--- src/rtl/codec_cfg_pkg.sv ---
// codec_cfg_pkg: shared FSM states, codec device address and headphone volume limits
package codec_cfg_pkg;
    typedef enum logic [2:0] {IDLE, LOAD, WAIT, SEND, NEXT, DONE, ERROR} state_t;
    localparam logic [6:0] CODEC_DEV_ADDR = 7'h1A;
    localparam logic [6:0] VOL_INIT_DEF = 7'd57;
    localparam logic [6:0] VOL_MIN_DEF = 7'd47;
    localparam logic [6:0] VOL_MAX_DEF = 7'd127;
    localparam logic [6:0] VOL_STEP_DEF = 7'd5;
endpackage

--- src/rtl/codec_vol_ctrl.sv ---
// codec_vol_ctrl: saturating headphone volume register; keys act only when CODEC_VOL_KEY_EN is defined
module codec_vol_ctrl
    import codec_cfg_pkg::*;
#(
    parameter logic [6:0] VOL_INIT = VOL_INIT_DEF,
    parameter logic [6:0] VOL_MIN = VOL_MIN_DEF,
    parameter logic [6:0] VOL_MAX = VOL_MAX_DEF,
    parameter logic [6:0] VOL_STEP = VOL_STEP_DEF
) (
    input logic clk_in,
    input logic rst,
    input logic key_up,
    input logic key_dn,
    output logic [6:0] volume,
    output logic changed
);
    logic up, dn;
    logic [7:0] vol_up;
    logic [6:0] vol_nxt;
`ifdef CODEC_VOL_KEY_EN
    assign up = key_up & ~key_dn;
    assign dn = key_dn & ~key_up;
`else
    logic unused_keys;
    assign unused_keys = key_up ^ key_dn;
    assign up = 1'b0;
    assign dn = 1'b0;
`endif
    // saturating step: up is summed in 8 bits so overflow past 127 clamps cleanly
    always_comb begin
        vol_up = {1'b0, volume} + {1'b0, VOL_STEP};
        vol_nxt = up ? ((vol_up > {1'b0, VOL_MAX}) ? VOL_MAX : vol_up[6:0])
                : dn ? (({1'b0, volume} < {1'b0, VOL_MIN} + {1'b0, VOL_STEP}) ? VOL_MIN : volume - VOL_STEP)
                : volume;
    end
    assign changed = vol_nxt != volume;
    // volume register
    always_ff @(posedge clk_in or posedge rst) begin
        if (rst) volume <= VOL_INIT;
        else volume <= vol_nxt;
    end
endmodule

--- src/rtl/codec_config_seq.sv ---
// codec_config_seq: writes a register table to the codec over I2C with retry; volume keys via CODEC_VOL_KEY_EN
module codec_config_seq
    import codec_cfg_pkg::*;
#(
    parameter int NUM_REGS = 10,
    parameter logic [6:0] DEV_ADDR = CODEC_DEV_ADDR,
    parameter int WAIT_CYCLES = 10,
    parameter int MAX_RETRY = 3,
    parameter int VOL_L_IDX = 2,
    parameter int VOL_R_IDX = 3,
    parameter logic [6:0] VOL_INIT = VOL_INIT_DEF,
    parameter logic [6:0] VOL_MIN = VOL_MIN_DEF,
    parameter logic [6:0] VOL_MAX = VOL_MAX_DEF,
    parameter logic [6:0] VOL_STEP = VOL_STEP_DEF
) (
    input logic clk_in,
    input logic rst,
    input logic restart,
    input logic key_up,
    input logic key_dn,
    output logic [3:0] reg_idx,
    input logic [15:0] reg_word,
    output logic [23:0] iic_data,
    output logic iic_start,
    input logic iic_idle,
    input logic iic_ack_n,
    output logic busy,
    output logic done,
    output logic error,
    output logic [6:0] volume
);
    state_t state;
    logic [3:0] idx, retry;
    logic [15:0] cnt, word;
    logic pending, vol_chg, trig;

    codec_vol_ctrl #(
        .VOL_INIT(VOL_INIT), .VOL_MIN(VOL_MIN), .VOL_MAX(VOL_MAX), .VOL_STEP(VOL_STEP)
    ) u_vol (
        .clk_in(clk_in), .rst(rst), .key_up(key_up), .key_dn(key_dn),
        .volume(volume), .changed(vol_chg)
    );

    assign trig = restart | vol_chg;
    assign reg_idx = idx;
`ifdef CODEC_VOL_KEY_EN
    assign word = (idx == 4'(VOL_L_IDX) || idx == 4'(VOL_R_IDX))
                ? {reg_word[15:9], 1'b0, reg_word[7], volume} : reg_word;
`else
    assign word = reg_word;
`endif
    assign busy = state inside {LOAD, WAIT, SEND, NEXT};
    assign done = state == DONE;
    assign error = state == ERROR;

    // sequencer: fetch, hold request, await master, retry on NACK, rerun when a rewrite is pending
    always_ff @(posedge clk_in or posedge rst) begin
        if (rst) begin
            state <= IDLE;
            iic_start <= 1'b0;
            iic_data <= '0;
            idx <= '0;
            retry <= '0;
            cnt <= '0;
            pending <= 1'b0;
        end else begin
            if (trig && busy) pending <= 1'b1;
            case (state)
                IDLE: begin
                    idx <= '0;
                    retry <= '0;
                    state <= LOAD;
                end
                LOAD: begin
                    iic_data <= {DEV_ADDR, 1'b0, word};
                    iic_start <= 1'b1;
                    cnt <= '0;
                    state <= WAIT;
                end
                WAIT: begin
                    cnt <= cnt + 16'd1;
                    if (cnt == 16'(WAIT_CYCLES - 1)) state <= SEND;
                end
                SEND: if (iic_idle) begin
                    iic_start <= 1'b0;
                    if (!iic_ack_n) state <= NEXT;
                    else if (retry == 4'(MAX_RETRY)) state <= ERROR;
                    else begin
                        retry <= retry + 4'd1;
                        state <= LOAD;
                    end
                end
                NEXT: begin
                    retry <= '0;
                    if (idx == 4'(NUM_REGS - 1)) begin
                        idx <= '0;
                        pending <= 1'b0;
                        state <= (pending || trig) ? LOAD : DONE;
                    end else begin
                        idx <= idx + 4'd1;
                        state <= LOAD;
                    end
                end
                default: if (trig) begin
                    idx <= '0;
                    retry <= '0;
                    pending <= 1'b0;
                    state <= LOAD;
                end
            endcase
        end
    end
endmodule

--- config.mk ---
export PLATFORM = asap7
export DESIGN_NAME = codec_config_seq
export DESIGN_NICKNAME = d
export VERILOG_FILES = /design/src/rtl/codec_cfg_pkg.sv /design/src/rtl/codec_vol_ctrl.sv /design/src/rtl/codec_config_seq.sv
export SDC_FILE = /design/constraint.sdc
export NUM_CORES = 1
export LEC_CHECK = 0
export BUFFER_PORTS_ARGS = -buffer_cell BUFx2_ASAP7_75t_R
export CORE_MARGIN = 1.2
export CORE_UTILIZATION = 50
export CORNER = WC
export DETAILED_ROUTE_END_ITERATION = 16
export GPL_TIMING_DRIVEN = 0
export HOLD_SLACK_MARGIN = 6.0
export MAX_ROUTING_LAYER = M5
export PLACE_DENSITY = 0.79
export SYNTH_ARGS = -nofsm -noshare
export SYNTH_HDL_FRONTEND = slang
export SYNTH_SLANG_ARGS = --single-unit
--- constraint.sdc ---
# times in ps, capacitances in fF
create_clock -name clk_in -period 460 [get_ports clk_in]
set_input_delay 92 -clock clk_in [delete_from_list [all_inputs] [get_ports clk_in]]
set_output_delay 92 -clock clk_in [all_outputs]
set_load 2 [all_outputs]
==> results.ini, run 1 <==
[status]
status=completed

[cells_and_area]
drive_above_1_share_pct=39.4
diodes=0
syn2layout_area_growth_pct=25.3
num-nets-final=429

[setup_path]
cp_common_cell=OR5x1
cp_top_family=simple AND/OR/NAND/NOR gates
cp-start-kind=register
worstPathMaxFanout=4
crit_path_end_kind=register
arrival_ps=546
reg2reg_depth=6
cp_slowest_cell=DFFASRHQNx1
worstPathRequired_ps=549
path_cells=OR2x2, OR5x1, BUFx6f, OR5x1, OA211x2, AO21x2
critPathKind=reg2reg
cp.buffers_inverters=1
cp.depth=6
max_stage_delay_ps=110

[floorplan]
core_area_sq_um=72.3
die_y_um=11.1
die_x_um=11.1
dieArea_sq_um=123
initial_core_util_pct=52.1
ios=62
row_count=31

[sta]
rsz0062_at_grt=true
worstMarginPinSlew_ps=107
setup_tns_ps=0
slew_headroom_pct=66.5
layout_setup_ws_ps=2.79
period_needed_ps=457
setup-violations-final=0
fmax_ghz=2.19
post-route-period-util_pct=99.4
worst_clock_skew_ps=9.80
hold_viol=0
finalMaxSlewViolations=0

[synthesis]
synth_cell_type_count=32
async_reset_ff_share_pct=100
ys_seq_elements=46
synth_area_leaders=DFFASRHQNx1, AO21x1, INVx1
syn-cell-area_sq_um=37.7
yosysSeqAreaShare_pct=46.2
avgSynthCellArea_sq_um=0.132
synth_flop_cell=DFFASRHQNx1
netlist_instances=285
yosys_warnings=1
yosysTopAreaCell=DFFASRHQNx1
synth_top_area_share_pct=46.2

[power_and_ir_drop]
power.density_mw_per_mm2=8720
power_frac_seq_pct=31.8
power_frac_clock_pct=10.5
power_frac_comb_pct=57.7
power_switching_mw=0.160
p_leak_nw=501
switching_share_pct=38.8
ir_drop_v=0.00278
p_int_mw=0.252

[clock_network]
htreeDepth=2
tritoncts=done
clock_latency_ps=82
clk_path_buf_depth=2
ctsRootBufferMaster=BUFx2
numCtsBuffers=5
path_clk_slew_ps=63
clock_sinks=46

[detailed_routing]
antenna_left=0
drt-m2-wl_um=277
wl_m3_um=346
route.m4.wl_um=56
drc_errors=0
drt_pre_antenna_iters=4
routedWlPerCell_um=1.51
viasPerCell=6.02
vias=2817
drt_iter0_drc=80
drt-total-wl_um=709

[placed_design]
place_ws_ps=-12.1
port_buffers=47
dp_hpwl_um=538
gp_congestion=0.573

[grt]
grt_pass1_wl_um=1180
grt-ovfl-total=0
grtUsageTotal_pct=9.27
grt_start_max_net_pins=17
grt_pass1_vias=2661

[run]
drv_cap=0

[hold_path]
min-delay-path-class=in2async

## cell usage in the layout, fill, tap and decap left out, types with 2 or more instances in the layout
cell type,n
OR2x2,23
OA21x2,19
AND2x2,8
XNOR2x2,3
OA211x2,6
BUFx2,80
AND3x1,16
OR4x2,5
BUFx3,2
AO21x1,31
OAI21x1,5
BUFx6f,3
OR3x1,6
AOI21x1,4
TIELOx1,8
AND5x1,2
DFFASRHQNx1,46
AND4x1,5
NAND2x1,4
INVx2,2
INVx1,48
BUFx12,2
TIEHIx1,50
NOR2x1,12
OAI22x1,2
OR5x1,4
## worst reg2reg max path, delay by kind of cell, from the launching register on
family	cells	stage delay, ps
flops	1	110
simple gates	3	220
buf+inv	1	36
compound gates	2	98
## power by group through the flow
stage,combinational (mW),clock [mW],sequential [mW]
floorplan,0.183,0,0.133
global placement,0.225,0,0.134
detailed placement,0.228,0,0.134
CTS,0.237,0.0442,0.131
global route,0.250,0.0466,0.132
finish,0.238,0.0434,0.131
## final timing paths
kind                                end         start  slack (ps)
setup / recovery                cnt[10]        cnt[1]           3
hold / removal              iic_data[2]           rst          21
setup reg to reg                cnt[10]        cnt[1]           3
hold reg to reg            iic_data[18]  iic_data[18]          80
max in group asynchronous      state[0]           rst         285
min in group clk_in             pending       restart          39
## cell usage after synthesis, types with 4 or more instances
library cell,count
NOR2x1,12
OR4x2,5
OR5x1,4
OR2x2,23
BUFx2,22
OA21x2,19
NAND2x1,4
AND3x1,16
OA211x2,6
AO21x1,31
AND4x1,5
DFFASRHQNx1,46
AND2x2,8
OR3x1,6
OAI21x1,5
AOI21x1,4
INVx1,50
## cells by family (layout without fill, tap and decap cells)
family                    count (synthesis)  in the layout  synth area share (%)
buffers and inverters                    76            141                  11.7
xor gates and xnor gates                  3              3                  1.28
AOI/OAI and AO/OA                        69             69                  18.4
other                                     2             58                 0.232
DFF                                      46             46                  46.2
and+or+nand+nor                          89             89                  22.1
## per-layer routing
layer	track usage, %	share of wire (%)
M2	16.2	39
M3	14.4	49
M4	1.83	7.9
M5	2.23	4.1
M6	-	0
M7	-	0
## sequential cells by signal (all words and copies together) (netlist names)
| name | cells |
|---|---|
| state | 3 |
| iic_start | 1 |
| cnt | 16 |
| retry | 4 |
| iic_data | 17 |
| pending | 1 |
| reg_idx | 4 |
## cell type report
type | count | area [sq um]
inverter | 51 | 2.32
tap | 62 | 1.81
clock inverter | 1 | 0.0729
timing repair buffer | 58 | 4.53
tie | 58 | 2.54
fill | 396 | 25.1
multi-input combinational | 161 | 15.8
sequential | 46 | 17.4
buffer | 25 | 2.22
clock buffer | 6 | 0.539
## what timing repair did
action                                  in CTS  in global routing
endpoints found under the setup margin       5                  6
pin swaps                                    3                  5
hold buffers                                 0                  0
gates resized for setup                      5                  1
setup buffers                                8                  1
## per-stage QoR
step	instances	area [sq um]	hold WS [ps]	power [mW]	util, %
finish	468	47.2	21.3	0.412	65.3
global route	468	47.2	18.3	0.429	65.3
detailed placement	452	45.8	82.0	0.362	63.4
floorplan	341	40.2	78.2	0.315	-
CTS	467	47.1	21.4	0.412	65.2
global placement	450	45.4	81.1	0.359	62.8
No activity file was read; power rests on OpenSTA's default activity.
==> inputs of run 2 (changes only) <==
--- a/config.mk
+++ b/config.mk
@@ -5,15 +5,16 @@
 export SDC_FILE = /design/constraint.sdc
 export NUM_CORES = 1
 export LEC_CHECK = 0
-export BUFFER_PORTS_ARGS = -buffer_cell BUFx2_ASAP7_75t_R
+export CORE_ASPECT_RATIO = 0.9
 export CORE_MARGIN = 1.2
-export CORE_UTILIZATION = 50
+export CORE_UTILIZATION = 45
 export CORNER = WC
 export DETAILED_ROUTE_END_ITERATION = 16
+export DONT_BUFFER_PORTS = 1
 export GPL_TIMING_DRIVEN = 0
 export HOLD_SLACK_MARGIN = 6.0
 export MAX_ROUTING_LAYER = M5
-export PLACE_DENSITY = 0.79
+export PLACE_DENSITY = 0.65
 export SYNTH_ARGS = -nofsm -noshare
 export SYNTH_HDL_FRONTEND = slang
 export SYNTH_SLANG_ARGS = --single-unit
==> results.ini, run 2 (synthesized netlist as in run 1, its figures left out) <==
[floorplan]
die_x_um=12.0
core_area_sq_um=80.0
die_y_um=11.1
row_count=31
dieArea_sq_um=134
ios=62
initial_core_util_pct=47.1

[cells_and_area]
seqCellArea_sq_um=17.4
multi_input_area_sq_um=15.8
top_register=iic_data
layout_commonest_cell=TIEHIx1
reg_top3=iic_data: 17 flops, cnt: 16 flops
final_cells=421
nFillCells=418
fin_util_pct=54.8
diodes=0
drive_above_1_share_pct=31.2
largest_register_ffs=17
final_cell_mix=TIEHIx1, INVx1, DFFASRHQNx1
syn2layout_area_growth_pct=16.2
fin_area_sq_um=43.8
num-nets-final=381

[sta]
slew_headroom_pct=70.5
whs_ps=15.6
setup_tns_ps=0
layout_setup_ws_ps=4.80
post-route-period-util_pct=99.0
worstMarginPinSlew_ps=94.3
rsz0062_at_grt=true
period_needed_ps=455
fmax_ghz=2.20
hold_viol=0
setup-violations-final=0
finalMaxSlewViolations=0
worst_clock_skew_ps=7.72

[placed_design]
placed_cell_area_sq_um=42.5
place_ws_ps=-10.8
placed_cells=405
gp_congestion=0.593
dp_hpwl_um=520
port_buffers=0

[run]
drv_cap=0

[power_and_ir_drop]
power.density_mw_per_mm2=8920
power_mw=0.391
p_leak_nw=447
ir_drop_v=0.00294

[clock_network]
clock_latency_ps=82
htreeDepth=2
numCtsBuffers=5
clock_sinks=46
tritoncts=done
ctsRootBufferMaster=BUFx2
path_clk_slew_ps=63
clk_path_buf_depth=2

[setup_path]
path_cells=OR2x2, OR5x1, OR5x2, OR5x1, OAI21x1
arrival_ps=510
crit_path_end_kind=register
max_stage_delay_ps=109
cp_slowest_cell=DFFASRHQNx1
worstPathMaxFanout=2
cp-start-kind=register
critPathKind=reg2reg
worstPathRequired_ps=514
cp_common_cell=OR5x1

[detailed_routing]
vias=2647
routedWlPerCell_um=1.65
drt_iter0_drc=56
antenna_left=0
drc_errors=0
drt_pre_antenna_iters=3
viasPerCell=6.29
drt-total-wl_um=695

[grt]
grt_pass1_wl_um=1130
grtUsageTotal_pct=8.21
grt_pass1_vias=2329
grt-ovfl-total=0
grt_start_max_net_pins=20

[hold_path]
min-delay-path-class=in2async

[status]
status=completed

## run 2: where the power goes
part	switching (mW)	internal, mW
Sequential	0.0140	0.117
Combinational	0.111	0.0960
Clock	0.0288	0.0232
## run 2: routing by layer
metal | routed length [um] | global-route usage [%]
M7 | 0 | -
M6 | 0 | -
M5 | 25 | 1.58
M4 | 74 | 2.56
M3 | 305 | 11.4
M2 | 290 | 15.4
## run 2: final cells by class
| type | count | area share [%] |
|---|---|---|
| Sequential cell | 46 | 39.8 |
| Multi-Input combinational cell | 161 | 36.0 |
| Tie cell | 58 | 5.79 |
| Inverter | 51 | 5.26 |
| Buffer | 24 | 4.52 |
| Tap cell | 62 | 4.13 |
| Timing Repair Buffer | 11 | 2.69 |
| Clock buffer | 8 | 1.86 |
## run 2: timing repair
action | 4_1_cts | 5_1_grt
setup endpoints to repair | 5 | 7
setup buffers | 5 | 2
endpoints found under the hold margin | 13 | 0
hold buffers | 2 | 0
pin swaps | 5 | 6
gates resized for setup | 5 | 1
## run 2: critical path: cells and delay by family, from the launching register on
family             cells  cell delay [ps]
and+or+nand+nor        4              302
AOI/OAI and AO/OA      1               16
DFF                    1              109
## run 2: final timing paths
path / start / slack (ps) / cells past startpoint / endpoint
setup / recovery: cnt[1] / 5 / 5 / cnt[15]
hold / removal: rst / 16 / 2 / iic_data[9]
setup reg to reg: cnt[1] / 5 / 5 / cnt[15]
hold reg to reg: iic_data[18] / 81 / 1 / iic_data[18]
max in group asynchronous: rst / 301 / 4 / iic_start
min in group clk_in: restart / 25 / 3 / pending
==> inputs of run 3 (changes only) <==
--- a/config.mk
+++ b/config.mk
@@ -5,16 +5,17 @@
 export SDC_FILE = /design/constraint.sdc
 export NUM_CORES = 1
 export LEC_CHECK = 0
+export BUFFER_PORTS_ARGS = -buffer_cell BUFx2_ASAP7_75t_R
 export CORE_ASPECT_RATIO = 0.9
 export CORE_MARGIN = 1.2
 export CORE_UTILIZATION = 45
 export CORNER = WC
+export CTS_BUF_LIST = BUFx16f_ASAP7_75t_R
 export DETAILED_ROUTE_END_ITERATION = 16
-export DONT_BUFFER_PORTS = 1
-export GPL_TIMING_DRIVEN = 0
+export GPL_TIMING_DRIVEN = 1
 export HOLD_SLACK_MARGIN = 6.0
 export MAX_ROUTING_LAYER = M5
-export PLACE_DENSITY = 0.65
+export PLACE_DENSITY = 0.72
 export SYNTH_ARGS = -nofsm -noshare
 export SYNTH_HDL_FRONTEND = slang
 export SYNTH_SLANG_ARGS = --single-unit
==> results.ini, run 3 (synthesized netlist as in run 1, its figures left out) <==
[status]
status=completed

[setup_path]
arrival_ps=497
cp-start-kind=register
cp.buffers_inverters=1
cp_top_family=simple AND/OR/NAND/NOR gates
path_cells=OR2x2, OR5x1, BUFx3, OR4x2, OA211x2, AO21x1
max_stage_delay_ps=93
crit_path_end_kind=register
critPathKind=reg2reg
worstPathRequired_ps=506
worstPathMaxFanout=9
cp_slowest_cell=DFFASRHQNx1

[cells_and_area]
largest_register_ffs=17
top_register=iic_data
reg_top3=iic_data: 17 flops, cnt: 16 flops
syn2layout_area_growth_pct=24.1
nFillCells=442
num-nets-final=413
fin_area_sq_um=46.8
drive_above_1_share_pct=36.6
final_cell_mix=BUFx2, INVx1, TIEHIx1
layout_commonest_cell=BUFx2
diodes=0

[power_and_ir_drop]
p_int_mw=0.293
power_frac_clock_pct=21.0
power_mw=0.459
p_leak_nw=485
switching_share_pct=35.9
ir_drop_v=0.00330
power.density_mw_per_mm2=9800
power_frac_seq_pct=29.0
power_frac_comb_pct=50.0
power_switching_mw=0.165

[placed_design]
place_ws_ps=7.98
port_buffers=47
placed_cell_area_sq_um=45.0
dp_hpwl_um=523
gp_congestion=0.594

[grt]
grt-ovfl-total=0
grtUsageTotal_pct=8.05
grt_start_max_net_pins=27
grt_pass1_wl_um=1120
grt_pass1_vias=2579

[sta]
hold_viol=0
setup_tns_ps=0
finalMaxSlewViolations=0
fmax_ghz=2.22
slew_headroom_pct=47.3
whs_ps=76.9
layout_setup_ws_ps=9.31
setup-violations-final=0
post-route-period-util_pct=98.0
period_needed_ps=451
rsz0062_at_grt=true
worstMarginPinSlew_ps=169
worst_clock_skew_ps=2.99

[detailed_routing]
route.m4.wl_um=54
vias=2779
drc_errors=0
drt_iter0_drc=63
routedWlPerCell_um=1.49
highest_layer=M5
drt-total-wl_um=675
drt-m2-wl_um=276
wl_m3_um=320
viasPerCell=6.13
drt_pre_antenna_iters=3
antenna_left=0

[clock_network]
clock_sinks=46
post-cts-setup-buffers=0
ctsRootBufferMaster=BUFx16f
htreeDepth=2
numCtsBuffers=5
clock_latency_ps=56
path_clk_slew_ps=16
clk_path_buf_depth=2
tritoncts=done

[run]
drv_cap=0

[floorplan]
row_count=31
dieArea_sq_um=134
die_y_um=11.1
die_x_um=12.0
initial_core_util_pct=47.1
ios=62
core_area_sq_um=80.0

[hold_path]
min-delay-path-class=in2reg

run 3: repair_timing:
item | in CTS | in global routing
gates resized for setup | 0 | 2
endpoints found under the setup margin | 0 | 2
hold endpoints to repair | 0 | 0
hold buffers | 0 | 0
run 3: worst register-to-register path, stage by stage (launching register included):
cell and delay (ps):
DFFASRHQNx1 93, OR2x2 45, OR5x1 85, BUFx3 47
OR4x2 83, OA211x2 54, AO21x1 35
run 3: power by group through the flow:
stage	Combinational [mW]	Clock [mW]	Sequential, mW
after floorplan	0.183	0	0.133
after global routing	0.242	0.0996	0.135
final	0.229	0.0962	0.133
after global placement	0.227	0	0.134
after CTS	0.230	0.0968	0.133
after detailed placement	0.229	0	0.134
run 3: cell type report:
| cell class | count | area [sq um] | share of cell area [%] |
|---|---|---|---|
| tap | 62 | 1.81 | 3.86 |
| inverter | 51 | 2.30 | 4.92 |
| sequential | 46 | 17.4 | 37.3 |
| clock inverter | 3 | 0.204 | 0.436 |
| tie | 58 | 2.54 | 5.42 |
| multi-input combinational | 161 | 15.8 | 33.7 |
| clock buffer | 5 | 1.60 | 3.43 |
| timing repair buffer | 67 | 5.13 | 11.0 |
run 3: path summary, 6_finish.rpt:
kind,start,endpoint,slack (ps),cells past startpoint
worst max-delay path,cnt[1],cnt[8],9,6
worst min-delay path,restart,pending,77,3
worst max register to register,cnt[1],cnt[8],9,6
worst min register to register,iic_data[18],iic_data[18],82,1
max in group asynchronous,rst,reg_idx[1],267,3
min in group asynchronous,rst,iic_data[9],81,2
run 3: layer usage:
metal,global-route usage (%),vias to the layer above
M2,14.4,1517
M7,-,-
M4,1.76,33
M5,1.74,0
M3,12.2,157
M6,-,0
M1,-,1072
run 3: through the flow:
| step | cells | utilization [%] |
|---|---|---|
| 3_5_place_dp | 445 | 56.2 |
| 3_3_place_gp | 445 | 56.2 |
| 5_1_grt | 453 | 58.5 |
| 4_1_cts | 453 | 58.4 |
| 6_report | 453 | 58.5 |
| 2_1_floorplan | 341 | - |
